### config.mk
export PLATFORM = ihp-sg13g2
export DESIGN_NAME = fp_mul_seq
export DESIGN_NICKNAME = d
export VERILOG_FILES = /design/src/rtl/fp_pkg.sv /design/src/rtl/fp_classify.sv /design/src/rtl/fp_mul_seq.sv
export SDC_FILE = /design/constraint.sdc
export NUM_CORES = 1
export LEC_CHECK = 0
export BUFFER_PORTS_ARGS = -buffer_cell sg13g2_buf_2
export CORE_MARGIN = 20
export CORE_UTILIZATION = 60
export DETAILED_ROUTE_END_ITERATION = 16
export PLACE_DENSITY = 0.82
export SLEW_MARGIN = 30
export SYNTH_ARGS = -nofsm -noshare
export SYNTH_HDL_FRONTEND = slang
export SYNTH_SLANG_ARGS = --single-unit
### constraint.sdc
create_clock -name clk -period 3.2 [get_ports clk]
set_input_delay 0.16 -clock clk [delete_from_list [all_inputs] [get_ports clk]]
set_output_delay 0.16 -clock clk [all_outputs]
set_load 0.01 [all_outputs]
### src/rtl/fp_pkg.sv
// Shared types and constant helpers for the parametrised floating-point units.
package fp_pkg;

  // Sequencer states of the iterative multiplier.
  typedef enum logic [2:0] {
    IDLE   = 3'd0,
    UNPACK = 3'd1,
    MULT   = 3'd2,
    NORM   = 3'd3,
    ROUND  = 3'd4,
    DONE   = 3'd5
  } state_t;

  // Operand classes; denormals are folded into ZERO.
  typedef enum logic [1:0] {
    ZERO   = 2'd0,
    NORMAL = 2'd1,
    INF    = 2'd2,
    NAN    = 2'd3
  } fp_class_t;

  // Exponent bias for an ew-bit exponent field: 2^(ew-1) - 1.
  function automatic int fp_bias(input int ew);
    return (32'sd1 << (ew - 1)) - 32'sd1;
  endfunction

  // Canonical quiet NaN: sign 0, exponent all ones, fraction MSB set.
  function automatic logic [63:0] fp_qnan(input int ew, input int mw);
    logic [63:0] q;
    q = 64'd0;
    for (int i = 0; i < ew; i++) begin
      q[mw + i] = 1'b1;
    end
    q[mw - 1] = 1'b1;
    return q;
  endfunction

endpackage

### src/rtl/fp_classify.sv
// Splits one operand into sign, exponent and significand (hidden bit restored)
// and classifies it. Denormals are reported as ZERO with a zero significand.
module fp_classify import fp_pkg::*; #(
  parameter int EW = 8,
  parameter int MW = 23
) (
  input  logic [EW+MW:0] op,
  output logic           sign,
  output logic [EW-1:0]  exp,
  output logic [MW:0]    sig,
  output fp_class_t      cls
);

  // Field extraction and class decode.
  always_comb begin
    sign = op[EW+MW];
    exp  = op[EW+MW-1:MW];
    sig  = {(MW+1){1'b0}};
    cls  = ZERO;
    if (op[EW+MW-1:MW] == {EW{1'b0}}) begin
      cls = ZERO;
    end else if (op[EW+MW-1:MW] == {EW{1'b1}}) begin
      if (op[MW-1:0] == {MW{1'b0}}) begin
        cls = INF;
      end else begin
        cls = NAN;
      end
    end else begin
      cls = NORMAL;
      sig = {1'b1, op[MW-1:0]};
    end
  end

endmodule

### src/rtl/fp_mul_seq.sv
// Sequential floating-point multiplier: one shift-add step per cycle on the
// significands, then normalisation and round-to-nearest-even. Result and flags
// are committed together with a one-cycle ready pulse.
module fp_mul_seq import fp_pkg::*; #(
  parameter  int EW = 8,
  parameter  int MW = 23,
  localparam int W  = 1 + EW + MW
) (
  input  logic         clk,
  input  logic         rst_n,
  input  logic         start,
  input  logic [W-1:0] A,
  input  logic [W-1:0] B,
  output logic [W-1:0] Y,
  output logic         ready,
  output logic         busy,
  output logic         overflow,
  output logic         underflow,
  output logic         invalid
);

  localparam int PW = 2 * (MW + 1);
  localparam int XW = EW + 2;
  localparam int CW = $clog2(MW + 1);
  localparam logic signed [XW-1:0] BIAS_X  = XW'(fp_bias(EW));
  localparam logic signed [XW-1:0] EMAX_X  = {2'b00, {EW{1'b1}}};
  localparam logic signed [XW-1:0] ONE_X   = {{(XW-1){1'b0}}, 1'b1};
  localparam logic        [W-1:0]  QNAN    = W'(fp_qnan(EW, MW));

  state_t state_r, state_s;

  logic [W-1:0]  a_r, b_r;
  logic [PW-1:0] prod_r;
  logic [MW:0]   mcand_r;
  logic [CW-1:0] cnt_r;
  logic signed [XW-1:0] exp_r;
  logic          sign_r;
  logic [MW:0]   mant_r;
  logic          guard_r, sticky_r;
  logic [W-1:0]  res_r;
  logic          res_ov_r, res_un_r, res_inv_r;
  logic [W-1:0]  y_r;
  logic          ready_r, busy_r, ov_r, un_r, inv_r;

  logic          sign_a, sign_b, sign_s;
  logic [EW-1:0] exp_a, exp_b;
  logic [MW:0]   sig_a, sig_b;
  fp_class_t     cls_a, cls_b;

  logic          accept_s;
  logic          special_s, spec_inv_s;
  logic [W-1:0]  spec_res_s;
  logic [MW:0]   norm_mant_s;
  logic          norm_guard_s, norm_sticky_s;
  logic signed [XW-1:0] norm_exp_s;
  logic          inc_s;
  logic [MW+1:0] sum_s;
  logic [MW-1:0] frac_s;
  logic signed [XW-1:0] rexp_s;
  logic [W-1:0]  round_res_s;
  logic          round_ov_s, round_un_s;

  // One shift-add step: add the multiplicand into the upper half when the
  // current multiplier LSB is set, then shift the whole register right.
  function automatic logic [PW-1:0] mul_step(input logic [PW-1:0] p, input logic [MW:0] m);
    logic [MW+1:0] acc;
    acc = {1'b0, p[PW-1:MW+1]} + (p[0] ? {1'b0, m} : {(MW+2){1'b0}});
    return {acc, p[MW:1]};
  endfunction

  fp_classify #(.EW(EW), .MW(MW)) u_cls_a (
    .op(a_r), .sign(sign_a), .exp(exp_a), .sig(sig_a), .cls(cls_a)
  );

  fp_classify #(.EW(EW), .MW(MW)) u_cls_b (
    .op(b_r), .sign(sign_b), .exp(exp_b), .sig(sig_b), .cls(cls_b)
  );

  assign sign_s   = sign_a ^ sign_b;
  assign accept_s = start && ((state_r == IDLE) || (state_r == DONE));

  // Next-state logic; MULT holds for MW cycles because the first of the
  // MW+1 shift-add steps is taken on the way out of UNPACK.
  always_comb begin
    state_s = state_r;
    case (state_r)
      IDLE: begin
        if (accept_s) state_s = UNPACK;
        else          state_s = IDLE;
      end
      UNPACK: begin
        if (special_s) state_s = DONE;
        else           state_s = MULT;
      end
      MULT: begin
        if (cnt_r == CW'(MW - 1)) state_s = NORM;
        else                      state_s = MULT;
      end
      NORM:  state_s = ROUND;
      ROUND: state_s = DONE;
      DONE: begin
        if (accept_s) state_s = UNPACK;
        else          state_s = IDLE;
      end
      default: state_s = IDLE;
    endcase
  end

  // Special-operand results (NaN, infinity, zero) that bypass the datapath.
  always_comb begin
    special_s  = 1'b0;
    spec_inv_s = 1'b0;
    spec_res_s = {W{1'b0}};
    if ((cls_a == NAN) || (cls_b == NAN) ||
        ((cls_a == INF) && (cls_b == ZERO)) || ((cls_a == ZERO) && (cls_b == INF))) begin
      special_s  = 1'b1;
      spec_inv_s = 1'b1;
      spec_res_s = QNAN;
    end else if ((cls_a == INF) || (cls_b == INF)) begin
      special_s  = 1'b1;
      spec_res_s = {sign_s, {EW{1'b1}}, {MW{1'b0}}};
    end else if ((cls_a == ZERO) || (cls_b == ZERO)) begin
      special_s  = 1'b1;
      spec_res_s = {sign_s, {(EW+MW){1'b0}}};
    end else begin
      special_s  = 1'b0;
      spec_res_s = {W{1'b0}};
    end
  end

  // Normalisation: a product in [2,4) drops one more bit and bumps the exponent.
  always_comb begin
    norm_mant_s   = prod_r[PW-2:MW];
    norm_guard_s  = prod_r[MW-1];
    norm_sticky_s = |prod_r[MW-2:0];
    norm_exp_s    = exp_r;
    if (prod_r[PW-1]) begin
      norm_mant_s   = prod_r[PW-1:MW+1];
      norm_guard_s  = prod_r[MW];
      norm_sticky_s = |prod_r[MW-1:0];
      norm_exp_s    = exp_r + ONE_X;
    end else begin
      norm_mant_s   = prod_r[PW-2:MW];
      norm_guard_s  = prod_r[MW-1];
      norm_sticky_s = |prod_r[MW-2:0];
      norm_exp_s    = exp_r;
    end
  end

  // Round to nearest even, renormalise on carry-out, then saturate or flush.
  always_comb begin
    inc_s = guard_r & (sticky_r | mant_r[0]);
    sum_s = {1'b0, mant_r} + {{(MW+1){1'b0}}, inc_s};
    if (sum_s[MW+1]) begin
      frac_s = sum_s[MW:1];
      rexp_s = exp_r + ONE_X;
    end else begin
      frac_s = sum_s[MW-1:0];
      rexp_s = exp_r;
    end
    round_ov_s  = 1'b0;
    round_un_s  = 1'b0;
    round_res_s = {sign_r, rexp_s[EW-1:0], frac_s};
    if (rexp_s >= EMAX_X) begin
      round_ov_s  = 1'b1;
      round_res_s = {sign_r, {EW{1'b1}}, {MW{1'b0}}};
    end else if (rexp_s <= $signed({XW{1'b0}})) begin
      round_un_s  = 1'b1;
      round_res_s = {sign_r, {(EW+MW){1'b0}}};
    end else begin
      round_res_s = {sign_r, rexp_s[EW-1:0], frac_s};
    end
  end

  // State register.
  always_ff @(posedge clk or negedge rst_n) begin
    if (!rst_n) state_r <= IDLE;
    else        state_r <= state_s;
  end

  // Operand capture and per-state datapath updates.
  always_ff @(posedge clk or negedge rst_n) begin
    if (!rst_n) begin
      a_r       <= {W{1'b0}};
      b_r       <= {W{1'b0}};
      prod_r    <= {PW{1'b0}};
      mcand_r   <= {(MW+1){1'b0}};
      cnt_r     <= {CW{1'b0}};
      exp_r     <= {XW{1'b0}};
      sign_r    <= 1'b0;
      mant_r    <= {(MW+1){1'b0}};
      guard_r   <= 1'b0;
      sticky_r  <= 1'b0;
      res_r     <= {W{1'b0}};
      res_ov_r  <= 1'b0;
      res_un_r  <= 1'b0;
      res_inv_r <= 1'b0;
    end else begin
      if (accept_s) begin
        a_r <= A;
        b_r <= B;
      end
      case (state_r)
        UNPACK: begin
          prod_r    <= mul_step({{(MW+1){1'b0}}, sig_b}, sig_a);
          mcand_r   <= sig_a;
          cnt_r     <= {CW{1'b0}};
          exp_r     <= $signed({2'b00, exp_a}) + $signed({2'b00, exp_b}) - BIAS_X;
          sign_r    <= sign_s;
          res_r     <= spec_res_s;
          res_inv_r <= spec_inv_s;
          res_ov_r  <= 1'b0;
          res_un_r  <= 1'b0;
        end
        MULT: begin
          prod_r <= mul_step(prod_r, mcand_r);
          cnt_r  <= cnt_r + {{(CW-1){1'b0}}, 1'b1};
        end
        NORM: begin
          mant_r   <= norm_mant_s;
          guard_r  <= norm_guard_s;
          sticky_r <= norm_sticky_s;
          exp_r    <= norm_exp_s;
        end
        ROUND: begin
          res_r    <= round_res_s;
          res_ov_r <= round_ov_s;
          res_un_r <= round_un_s;
        end
        default: begin
        end
      endcase
    end
  end

  // Registered outputs: result and flags commit as DONE ends, with ready.
  always_ff @(posedge clk or negedge rst_n) begin
    if (!rst_n) begin
      y_r     <= {W{1'b0}};
      ready_r <= 1'b0;
      busy_r  <= 1'b0;
      ov_r    <= 1'b0;
      un_r    <= 1'b0;
      inv_r   <= 1'b0;
    end else begin
      ready_r <= (state_r == DONE);
      busy_r  <= (state_r == UNPACK) || (state_r == MULT) ||
                 (state_r == NORM)   || (state_r == ROUND);
      if (state_r == DONE) begin
        y_r   <= res_r;
        ov_r  <= res_ov_r;
        un_r  <= res_un_r;
        inv_r <= res_inv_r;
      end else if (accept_s) begin
        ov_r  <= 1'b0;
        un_r  <= 1'b0;
        inv_r <= 1'b0;
      end
    end
  end

  assign Y         = y_r;
  assign ready     = ready_r;
  assign busy      = busy_r;
  assign overflow  = ov_r;
  assign underflow = un_r;
  assign invalid   = inv_r;

endmodule

Word level (Yosys, flattened, before mapping)

Index checks and enable logic that the tools add are counted.

Add/subtract/negate cells: 6
Order comparisons: 2
Equal/unequal tests: 13
Multiplexer cells: 44
Bitwise operators: 3
Reductions and logical operators: 27

Operators with widths:

| cell                                                               | number |
|---|---|
| two-way mux 24 bit                                                 | 7 |
| two-way mux 32 bit                                                 | 3 |
| one-hot mux 48 bit (2 select lines)                                | 1 |
| one-hot mux 32 bit (2 select lines)                                | 1 |
| two-way mux 31 bit                                                 | 2 |
| zero test 23 bit                                                   | 2 |
| adder 24 x 1 -> 25 bit                                             | 1 |
| adder 24 x 24 -> 25 bit                                            | 1 |
| two-way mux 23 bit                                                 | 1 |
| OR reduction 23 bit                                                | 1 |
| OR reduction 22 bit                                                | 1 |
| two-way mux 10 bit                                                 | 2 |
| one-hot mux 10 bit (2 select lines)                                | 1 |
| two-way mux 1 bit                                                  | 17 |
| equality test 8 bit, second input constant                         | 2 |
| zero test 8 bit                                                    | 2 |
| one-hot mux 3 bit (5 select lines)                                 | 1 |
| adder 10 x 2 -> 10 bit, second input constant                      | 1 |
| greater-or-equal comparator 10 x 9 -> 1 bit, second input constant | 1 |
| less-or-equal comparator 10 x 1 -> 1 bit, second input constant    | 1 |
| one-hot mux 5 bit (2 select lines)                                 | 1 |
| subtractor 9 x 7 -> 10 bit, second input constant                  | 1 |
| adder 8 x 8 -> 9 bit                                               | 1 |
| logical OR 1 bit                                                   | 9 |
| other kinds (19)                                                   | 34 |

Bits in registers: 253
Input bits: 67
Output and inout bits: 37
Logic and storage cells: 116

Longest topological paths before layout

Gate-level depths: netlist (run 1).

Word-level depth: 11
Mapped depth: 18
Mapped depth without buffers: 12

Modules after synthesis

A second synthesis (run 1) with hierarchy kept.

Cells, all modules: 1592
Area, all modules: 26138.7 µm²

Modules (own cells, without submodules):

| module      | instances | cells each | area an instance (µm²) | sequential area each (µm²) |
|---|---|---|---|---|
| fp_mul_seq  | 1         | 1494       | 25101.1                | 12394.2 |
| fp_classify | 2         | 49         | 518.8                  | 0.0 |

Least setup slack after synthesis (run 1)

OpenSTA, ideal clock, no wires.

Path kind: register to register
From: register mant_r[0]
To: register res_r[12]
Library setup time: 0.127 ns
Data arrival time: 2.366 ns
Required time: 3.073 ns
Setup slack: 0.707 ns
Stages on the path, launching flop included: 19
Path buffers: 6
Period minus slack after synthesis: 2.493 ns
Cells stage by stage: dfrbpq_1 buf_8 and4_1 buf_4 nand4_1 nor4_2 nand4_1 nor4_2 nand4_1 buf_4 or2_1 buf_8 nor2_2 nor3_2 o21ai_1 nand3_1 buf_8 buf_16 o21ai_1

Cells in the longest elaborated chain, start to end: 8
Elaborated cells between the ends (all ways): 10
Those cells by class: 1 x add/sub; 2 x order compare; 5 x mux; 2 x bitwise

Ends and longest elaborated chain:

| element                                  | RTL line          | source |
|---|---|---|
| start: declaration                       | fp_mul_seq.sv:38  | `logic [MW:0] mant_r;` |
| start signal: assignment                 | fp_mul_seq.sv:191 | `mant_r <= {(MW+1){1'b0}};` |
| start signal: assignment                 | fp_mul_seq.sv:220 | `mant_r <= norm_mant_s;` |
| bitwise OR 1 bit                         | fp_mul_seq.sv:152 | `inc_s = guard_r & (sticky_r \| mant_r[0]);` |
| bitwise AND 1 bit                        | fp_mul_seq.sv:152 |  |
| adder 24 x 1 -> 25 bit (*)               | fp_mul_seq.sv:153 | `sum_s = {1'b0, mant_r} + {{(MW+1){1'b0}}, inc_s};` |
| two-way mux 10 bit                       | fp_mul_seq.sv:154 | `if (sum_s[MW+1]) begin` |
| less-or-equal comparator 10 x 1 -> 1 bit | fp_mul_seq.sv:167 | `end else if (rexp_s <= $signed({XW{1'b0}})) begin` |
| two-way mux 31 bit                       | fp_mul_seq.sv:167 |  |
| two-way mux 31 bit (*)                   | fp_mul_seq.sv:164 | `if (rexp_s >= EMAX_X) begin` |
| one-hot mux 32 bit (2 select lines) (*)  | fp_mul_seq.sv:203 | `case (state_r)` |
| end signal: assignment                   | fp_mul_seq.sv:194 | `res_r <= {W{1'b0}};` |
| end signal: assignment                   | fp_mul_seq.sv:210 | `res_r <= spec_res_s;` |
| end signal: assignment                   | fp_mul_seq.sv:226 | `res_r <= round_res_s;` |
| end: declaration                         | fp_mul_seq.sv:40  | `logic [W-1:0] res_r;` |

Mark *: on every way between the ends. The rest lies on a longest branch, timed or not.
A chain may end at the register's enable or synchronous reset.

Final worst setup path (run 1)

From: register mant_r[0]
To: register res_r[7]

The elaborated chain is that of the path after synthesis.

==> out/results.tsv, run 1 <==
metric	value	unit
status	finished clean	
initial core utilization	0.619	
mapped cell area	24600	um2
routed len/inst	27.2	um
vias in the first global route	10761	
CTS tree	done	
hold path cells	3	
dpl hpwl	34400	um
Setup CP Type	reg2reg	
Simple-Gate Fraction of Synth Area	0.160	
clock sink count	253	
Placed Instance Area	25400	um2
DRT Wirelength	44300	um
switching share of power	0.298	
Combinational Power Share	0.301	
largest net degree at the start of global routing	9	
number of buffers created by CTS	41	
min Tclk post-route	2.90	ns
WP data required	3.35	ns
Filler cells	1810	
Die H	242	um
Final Hold Fails	0	
clock buffer depth	3	
Layout area overhead	10.2	%
final setup vio count	0	
P_int	9.71	mW
num rows	52	
tap cell count	0	
DR vias/cell	6.64	
CTS H-tree lvls	3	
max-fanout violation count	0	
Final Max Tran Viols	0	
IO Pins	104	
drc violations	0	
FF-to-FF path depth	13	
Synth Warn #	1	
largest family of logic cells by synthesized area	simple AND/OR/NAND/NOR gates	
leading area contributor after synthesis	dfrbpq_1	
share of cells above drive strength 1	0.0971	
post-layout net count	1696	
Hold Path End	a_r[26]	
Post-synth top cells	dfrbpq_1 (253), nand2_1 (224), o21ai_1 (131)	
fmax	345	MHz
xor and xnor area share after synthesis	0.0567	
Arr. time, crit path	3.05	ns
Reg clk slew, reported paths	0.02	ns
Post-Syn Nets	1535	
R2R setup slack	0.30	ns
top_reg_cell synth	dfrbpq_1	
count leader, synth	dfrbpq_1	
Max-cap violations	0	
final worst-path cycle share	0.906	
Hold Startpoint	A[26]	
Hold Path Class	in2reg	
Multi-input gate area	10600	um2
Static Leak	971	nW
PD cells	510	nW/um2
multiplexer share of the synthesized area	0.0745	
root buffer selected by CTS	buf_8	
Detail Route Antenna Nets	0	
FF-to-FF Start	mant_r[0]	
number of distinct library cells after synthesis	36	
RSZ-0062 raised after global routing	no	
Worst-Skew Late Latency	0.30	ns
Slew @ Worst Pin	0.560	ns
GR Overflow Total	0	
Finished Core Util	0.682	
Initial DRT Pass Iterations	4	
Hold WS	0.0346	ns
setup TNS	0	ns
Cells after Synth	1468	
slew margin rel.	0.777	
sequential share of the synthesized area	0.504	
final setup skew	0.0132	ns
post-route cell area	27100	um2
Detailed Route Iter0 Violations	695	
Port-buffer cells	103	
compound-gate portion of the synthesized area	0.138	
Seq pwr share	0.515	
Worst VDD drop	24700	uV
DIE WIDTH	242	um
Crit Path Max Fanout	8	
register area	12400	um2
ANT cells	0	
Post-Syn Area per Cell	16.8	um2
Clock Power Share	0.185	
Reg2Reg Capture Point	res_r[7]	
via count	10813	
sw power	4.11	mW
GRT Total Usage	0.0981	
first-pass GRT wire length	69900	um
Area contributors post-synth	dfrbpq_1 (50%), mux2_1 (7.5%), nand2_1 (6.6%)	
total die area	58800	um2
Startpoint Class	register	
gpl congestion	0.537	
flops & latches, synth	253	
Core ar.	39700	um2
post-synth top area share	0.504	
initial antenna violation count	0	
CP endpoint kind	register	
post-CTS sizing	0	
[cell usage in the layout (no fill, tap or decap), drive strengths merged, types with 20 or more instances in the layout]
master,synthesis,layout
nor2,61,61
o21ai,131,131
buf,124,286
a22oi,88,88
mux2,101,101
xnor2,78,78
nand2,224,224
dfrbpq,253,253
nand3,37,37
nor4,28,28
a21oi,80,80
nor3,32,32
inv,90,90
a21o,21,21
nand4,20,20
[final cells by class]
type	instances	share of cell area
multi-input combinational	999	0.389
clock buffer	42	0.0623
timing repair buffer	244	0.0730
sequential	253	0.457
inverter	90	0.0181
[worst max-delay path, cell delays in order (launching register included)]
cell	delay [ns]
dfrbpq_1	0.23
and4_1	0.23
nand4_1	0.26
nor4_2	0.19
nand4_1	0.20
nor4_2	0.23
nand4_1	0.29
buf_1	0.17
nor3_1	0.14
xnor2_1	0.14
and2_1	0.13
nand3_1	0.21
buf_1	0.20
o21ai_1	0.13
[registers in the layout, summed over array words and instances, names as in the netlist, 3 cells and up]
name and cells:
prod_r 48, mcand_r 24, exp_r 10, mant_r 24, a_r 32, state_r 3, res_r 32, Y 32
b_r 32, cnt_r 5
[worst max-delay path by stage]
stage	slack, ns	to	depth (start not counted)	from
finish	0.30	res_r[7]	13	mant_r[0]
global route	0.05	res_r[7]	13	mant_r[0]
CTS	0.20	res_r[7]	13	mant_r[0]
detailed placement	0.20	res_r[7]	13	mant_r[0]
global placement	0.37	res_r[9]	13	mant_r[1]
floorplan	0.71	res_r[12]	18	mant_r[0]
[layer usage]
metal | track usage | up-vias | part of all wire | wire length [um]
Metal1 | - | 5582 | - | -
Metal2 | 0.237 | 4867 | 0.50 | 22200
Metal3 | 0.161 | 358 | 0.45 | 20100
Metal4 | 0.00245 | 6 | 0.042 | 1870
Metal5 | 0 | - | 0.0011 | 48
[per-stage QoR]
step | power, mW | setup slack [ns] | std cells
4_1_cts | 13.8 | 0.196 | 1627
6_report | 13.8 | 0.301 | 1628
5_1_grt | 14.5 | 0.0458 | 1628
3_3_place_gp | 11.0 | 0.367 | 1585
3_5_place_dp | 11.2 | 0.204 | 1585
2_1_floorplan | 10.1 | 0.707 | 1468
[timing repair]
item	4_1_cts	5_1_grt
hold buffers	0	0
setup buffers	0	1
setup endpoints to repair	0	21
[kinds of logic (layout without fill, tap and decap cells)]
logic type / count (synthesis) / count (layout)
DFF: 253 / 253
xor gates and xnor gates: 96 / 96
and+or+nand+nor: 464 / 464
buffers and inverters: 216 / 376
muxes: 101 / 101
AOI/OAI and AO/OA: 338 / 338
[power by group through the flow]
stage / logic, mW / registers (mW) / clock network, mW
2_1_floorplan: 3.48 / 6.62 / 0
3_3_place_gp: 3.95 / 7.08 / 0
3_5_place_dp: 4.08 / 7.13 / 0
4_1_cts: 4.11 / 7.10 / 2.57
5_1_grt: 4.61 / 7.24 / 2.68
6_report: 4.16 / 7.11 / 2.55
(Power assumes the default switching activity.)
==> run 2, diff against run 1 <==
Settings changed: ABC_AREA from default to 1, PLACE_DENSITY 0.82 to 0.83.
==> run 2 against run 1 <==
  * Critical path depth rose by 14
  * Highest routed layer unchanged
  * Cell count is 4.5% higher
  * Maximum frequency fell by 8.5%
  * Power down 2.2%
  * Wire length decreased by 3.9%
  * Final area down 2.6%
  * Synthesized area decreased by 7.3%
  * Core utilization up 3.6 points
  * Clock skew shrank 0.0028 ns
  * Via count down 0.92%
  * Sequential cell count did not move
  * Register-to-register slack worse by 0.27 ns
  * Largest cell class unchanged
==> out/results.tsv, run 2 <==
metric	value	unit	change
Area contributors post-synth	dfrbpq_1 (54%), o21ai_1 (6.4%), nand2_1 (5.3%)		was dfrbpq_1 (50%), mux2_1 (7.5%), nand2_1 (6.6%)
WP data required	3.34	ns	was 3.35 ns
Crit path largest cell delay	0.19	ns	was 0.29 ns
Setup CP Type	reg2reg		unchanged
number of buffers created by CTS	41		unchanged
flops & latches, synth	253		unchanged
Synth Warn #	1		unchanged
first-pass GRT wire length	65600	um	was 69900 um
crit-path leading delay family	simple AND/OR/NAND/NOR gates		unchanged
Hold WS	0.0486	ns	was 0.0346 ns
Reg clk slew, reported paths	0.03	ns	was 0.02 ns
dpl hpwl	31200	um	was 34400 um
post-layout net count	1770		was 1696
final setup skew	0.0103	ns	was 0.0132 ns
min Tclk post-route	3.17	ns	was 2.90 ns
CTS tree	done		unchanged
hold path cells	3		unchanged
num rows	50		was 52
Port-buffer cells	103		unchanged
Detailed Route Iter0 Violations	624		was 695
gpl congestion	0.519		was 0.537
Total Power	13.5	mW	was 13.8 mW
Crit Path Max Fanout	7		was 8
IO Pins	104		unchanged
GR Overflow Total	0		unchanged
sw power	3.93	mW	was 4.11 mW
commonest non-fill, non-tap cell in the layout	dfrbpq_1		unchanged
final worst-path cycle share	0.990		was 0.906
via count	10713		was 10813
vias in the first global route	10214		was 10761
Core ar.	36700	um2	was 39700 um2
initial core utilization	0.620		was 0.619
FF-to-FF Start	mant_r[0]		unchanged
R2R setup slack	0.03	ns	was 0.30 ns
Most flops, register	prod_r		unchanged
CTS H-tree lvls	3		unchanged
Detail Route Antenna Nets	0		unchanged
DR vias/cell	6.29		was 6.64
share of cells above drive strength 1	0.108		was 0.0971
slowest stage cell, crit path	dfrbpq_2		was nand4_1
clock sink count	253		unchanged
Final Hold Fails	0		unchanged
routed len/inst	25.0	um	was 27.2 um
Hold Path End	a_r[21]		was a_r[26]
mapped cell area	22800	um2	was 24600 um2
WP buf/inv	7		was 2
Combinational Power Share	0.298		was 0.301
drc violations	0		unchanged
DRT Wirelength	42500	um	was 44300 um
number of distinct library cells after synthesis	32		was 36
Post-Syn Area per Cell	16.0	um2	was 16.8 um2
Initial DRT Pass Iterations	5		was 4
CP endpoint kind	register		unchanged
ANT cells	0		unchanged
most frequent CP cell	nor2_2		was nand4_1
max-fanout violation count	0		unchanged
Post-synth top cells	dfrbpq_1 (253), inv_1 (172), nand2_1 (168)		was dfrbpq_1 (253), nand2_1 (224), o21ai_1 (131)
initial antenna violation count	0		unchanged
Startpoint Class	register		unchanged
Reg2Reg Capture Point	res_r[2]		was res_r[7]
DIE WIDTH	235	um	was 242 um
CTS Hold Buffers Added	0		unchanged
PD cells	512	nW/um2	was 510 nW/um2
GRT Total Usage	0.0982		was 0.0981
Static Leak	830	nW	was 971 nW
Post-Syn Nets	1495		was 1535
Die H	235	um	was 242 um
Slew @ Worst Pin	0.413	ns	was 0.560 ns
count leader, synth	dfrbpq_1		unchanged
clock buffer depth	3		unchanged
sequential share of the synthesized area	0.544		was 0.504
Worst-Skew Late Latency	0.29	ns	was 0.30 ns
commonest cells after routing, fill and taps aside	dfrbpq_1 (251), buf_1 (189), inv_1 (172)		was dfrbpq_1 (253), nand2_1 (224), buf_1 (138)
tap cell count	0		unchanged
Max-cap violations	0		unchanged
Seq pwr share	0.513		was 0.515
Final Max Tran Viols	0		unchanged
top_reg_cell synth	dfrbpq_1		unchanged
Hold Startpoint	A[21]		was A[26]
Hold Path Class	in2reg		unchanged
RSZ-0062 raised after global routing	yes		was no
FF-to-FF path depth	27		was 13
fmax	316	MHz	was 345 MHz
Clock Power Share	0.189		was 0.185
final setup vio count	0		unchanged
Filler cells	1631		was 1810
Layout area overhead	15.8	%	was 10.2%
Worst VDD drop	10700	uV	was 24700 uV
root buffer selected by CTS	buf_8		unchanged
P_int	9.59	mW	was 9.71 mW
slew margin rel.	0.835		was 0.777
Cells after Synth	1428		was 1468
largest net degree at the start of global routing	9		unchanged
status	finished clean		unchanged
switching share of power	0.291		was 0.298
total die area	55200	um2	was 58800 um2
max reg flops	48		unchanged
leading area contributor after synthesis	dfrbpq_1		unchanged
Arr. time, crit path	3.31	ns	was 3.05 ns
post-synth top area share	0.544		was 0.504
-- run 2: cell types whose count changed after synthesis, moves of 52 or more --
cell,change
a21oi_1,+53
inv_1,+83
mux2_1,-52
nand2_1,-56
nor2_1,+66
xnor2_1,-53
-- run 2: kinds of logic (layout without fill, tap and decap cells) --
group | after synthesis | after routing | synth area share
xor gates and xnor gates | 35 | 35 | 0.0223
buffers and inverters | 244 | 518 | 0.0681
DFF | 253 | 253 | 0.544
AOI/OAI and AO/OA | 358 | 358 | 0.148
and+or+nand+nor | 489 | 489 | 0.179
muxes | 49 | 49 | 0.0390
-- run 2: tightest hold or removal path, stage by stage --
cell     delay, ns
buf_2         0.05
nor2_1        0.03
a21oi_1       0.03
-- run 2: final cells by class --
class,count,area (um2),share of cell area
timing repair buffer,302,2460,0.0932
multi-input combinational,931,8890,0.337
inverter,174,951,0.0360
clock buffer,42,1690,0.0639
sequential,253,12400,0.470
-- run 2: power groups by stage --
stage	registers, mW	clock network, mW	logic [mW]
after floorplan	6.78	0	2.81
after global placement	6.90	0	3.70
after detailed placement	6.94	0	3.83
after CTS	6.92	2.57	3.90
after global routing	7.05	2.68	4.51
final	6.94	2.55	4.03
-- run 2: worst max path at each step --
stage	from	to	slack, ns	depth (start not counted)
6_report	mant_r[0]	res_r[2]	0.03	27
5_1_grt	mant_r[0]	res_r[2]	-0.20	28
4_1_cts	mant_r[0]	res_r[5]	0.03	44
3_5_place_dp	mant_r[0]	res_r[18]	-0.009	24
3_3_place_gp	guard_r	res_r[15]	0.16	26
2_1_floorplan	guard_r	res_r[9]	0.16	25
-- run 2: per-layer routing --
layer   GRT usage  vias to the layer above  wire, um
Metal2      0.250                     4731     21900
Metal1          -                     5538         -
Metal4    0.00374                       10      2720
Metal5          0                        -        64
Metal3      0.151                      434     17900
-- run 2: timing repair --
action | in CTS | in global routing
pin swaps | 5 | 17
resized for setup | 2 | 21
endpoints found under the setup margin | 22 | 33
setup buffers | 42 | 38
-- run 2: through the flow --
step / instances / utilization / area (um2) / setup TNS, ns / setup WS (ns)
6_report: 1702 / 0.718 / 26400 / 0 / 0.0308
5_1_grt: 1702 / 0.718 / 26400 / -4.15 / -0.196
4_1_cts: 1689 / 0.712 / 26200 / 0 / 0.0263
3_5_place_dp: 1605 / 0.658 / 24200 / -0.0322 / -0.00928
3_3_place_gp: 1605 / 0.658 / 24200 / 0 / 0.163
2_1_floorplan: 1428 / - / 22800 / 0 / 0.156
==> run 3, diff against run 2 <==
Settings changed: CORE_ASPECT_RATIO from default to 1.2.
Clock period 3.2 ns to 3.3 ns, I/O delays scaled along.
==> run 3 against run 2 <==
  * The flow now finishes with violations (setup timing)
  * Highest routed layer unchanged
  * Core utilization increased by 0.18 points
  * First-iteration DRC count increased by 17%
  * Largest power group unchanged
  * Cell count increased by 0.82%
  * Setup slack got worse by 0.38 ns
  * Combinational power decreased by 2%
  * Register-to-register slack got worse by 0.38 ns
  * Clock skew decreased by 0.0036 ns
  * Critical path depth increased by 3
  * Hold slack improved by 0.0015 ns
  * Via count increased by 1.2%
  * Largest cell class unchanged
  * Maximum frequency decreased by 13%
  * Non-clock buffer count increased by 14
==> out/results.tsv, run 3 (synthesized netlist as in run 2, its figures left out) <==
metric	value	unit	change
status	finished, violations left		was finished clean
failing checks	setup timing		
root buffer selected by CTS	buf_8		unchanged
total die area	55200	um2	about the same
commonest non-fill, non-tap cell in the layout	dfrbpq_1		unchanged
Total Power	13.1	mW	was 13.5 mW
routed len/inst	25.2	um	was 25.0 um
Static Leak	841	nW	was 830 nW
GRT Total Usage	0.100		was 0.0982
num rows	55		was 50
WL Metal2	22700	um	was 21900 um
gpl congestion	0.517		was 0.519
final setup vio count	33		was 0
final std cells w/o fill	1716		was 1702
Layout area overhead	16.6	%	was 15.8%
clock buffer depth	3		unchanged
number of buffers created by CTS	41		unchanged
Setup CP Type	reg2reg		unchanged
most frequent CP cell	nor2_2		unchanged
clock sink count	253		unchanged
initial core utilization	0.617		was 0.620
Most flops, register	prod_r		unchanged
share of cells above drive strength 1	0.106		was 0.108
Port-buffer cells	103		unchanged
Hold Path Class	in2reg		unchanged
final worst-path cycle share	1.11		was 0.990
PD cells	494	nW/um2	was 512 nW/um2
max reg flops	48		unchanged
Final Hold Fails	0		unchanged
drc violations	0		unchanged
Filler cells	1581		was 1631
highest routed layer	Metal5		unchanged
CTS H-tree lvls	3		unchanged
CTS tree	done		unchanged
post-layout net count	1784		was 1770
Hold WS	0.0500	ns	was 0.0486 ns
first-pass GRT wire length	66700	um	was 65600 um
Slew @ Worst Pin	0.598	ns	was 0.413 ns
vias in the first global route	10320		was 10214
Detailed Route Iter0 Violations	731		was 624
largest net degree at the start of global routing	9		unchanged
final setup skew	0.00674	ns	was 0.0103 ns
Reg clk slew, reported paths	0.02	ns	was 0.03 ns
Routed Metal4 length	3760	um	was 2720 um
max-fanout violation count	0		unchanged
Initial DRT Pass Iterations	5		unchanged
Detail Route Antenna Nets	0		unchanged
slew margin rel.	0.761		was 0.835
commonest cells after routing, fill and taps aside	dfrbpq_1 (251), buf_1 (200), inv_1 (172)		was dfrbpq_1 (251), buf_1 (189), inv_1 (172)
Worst VDD drop	13200	uV	was 10700 uV
DIE WIDTH	218	um	was 235 um
RSZ-0062 raised after global routing	yes		unchanged
Crit path largest cell delay	0.24	ns	was 0.19 ns
min Tclk post-route	3.65	ns	was 3.17 ns
Max-cap violations	0		unchanged
slowest stage cell, crit path	nand4_1		was dfrbpq_2
Arr. time, crit path	3.81	ns	was 3.31 ns
post-route cell area	26600	um2	was 26400 um2
via count	10841		was 10713
dpl hpwl	30700	um	was 31200 um
IO Pins	104		unchanged
fmax	274	MHz	was 316 MHz
initial antenna violation count	0		unchanged
Die H	254	um	was 235 um
GR Overflow Total	0		unchanged
placed cells	1600		was 1605
setup TNS	-9.35	ns	was 0 ns
DR WL Metal3	16900	um	was 17900 um
WP data required	3.46	ns	was 3.34 ns
Placed Instance Area	24200	um2	about the same
tap cell count	0		unchanged
Final Max Tran Viols	0		unchanged
ANT cells	0		unchanged
Startpoint Class	register		unchanged
final worst slack	-0.348	ns	was 0.0308 ns
CP endpoint kind	register		unchanged
Core ar.	36900	um2	was 36700 um2
DR vias/cell	6.32		was 6.29
Worst-Skew Late Latency	0.29	ns	about the same
Crit Path Max Fanout	8		was 7
DRT Wirelength	43300	um	was 42500 um
## run 3: cell count changes in the layout (fill, tap and decap cells not counted)
cell	previous run	this run
buf_8	14	16
buf_1	189	200
nand2_2	5	4
buf_4	1	2
nor2_1	120	123
nor2b_1	22	23
nor2_2	13	10
nand2_1	167	168
buf_2	108	106
nor2b_2	3	2
buf_16	32	34
## run 3: path summary, 6_finish.rpt
check,start,end,slack [ns],depth (start not counted)
min reg2reg,mcand_r[7],mcand_r[7],0.29,2
max reg2reg,guard_r,res_r[15],-0.35,30
max,guard_r,res_r[15],-0.35,30
min in group asynchronous,rst_n,b_r[8],0.13,1
max in group asynchronous,rst_n,Y[14],2.01,6
min,A[18],a_r[18],0.05,3
## run 3: report_power, final
group	total (mW)	internal, mW	switching (mW)
clock network	2.47	1.63	0.840
registers	6.72	6.13	0.592
logic	3.94	1.57	2.37
total	13.1	9.33	3.80
## run 3: area by class of cell
| type | count | area, um2 | share of cell area |
|---|---|---|---|
| clock buffer | 42 | 1690 | 0.0635 |
| inverter | 174 | 951 | 0.0358 |
| multi-input combinational | 931 | 8880 | 0.334 |
| sequential | 253 | 12400 | 0.466 |
| timing repair buffer | 316 | 2670 | 0.101 |
## run 3: routing by layer
metal,up-vias,track usage
Metal5,-,0
Metal1,5578,-
Metal3,445,0.141
Metal4,12,0.0138
Metal2,4806,0.261
## run 3: timing repair
item	CTS	global route
setup endpoints to repair	31	33
setup buffers	50	31
resized for setup	4	21
endpoints found under the hold margin	0	0
hold buffers	0	0
pin swaps	5	18
## run 3: through the flow
stage	setup slack, ns	util
finish	-0.348	0.720
global route	-0.562	0.720
CTS	0.0110	0.710
detailed placement	-0.229	0.655
global placement	0.132	0.654
floorplan	0.256	-
## run 3: critical path, delay by kind of cell (launching register included)
| family | cells | cell delay, ns |
|---|---|---|
| DFF | 1 | 0.19 |
| AOI/OAI and AO/OA | 2 | 0.15 |
| buffers and inverters | 7 | 0.69 |
| and+or+nand+nor | 21 | 2.48 |
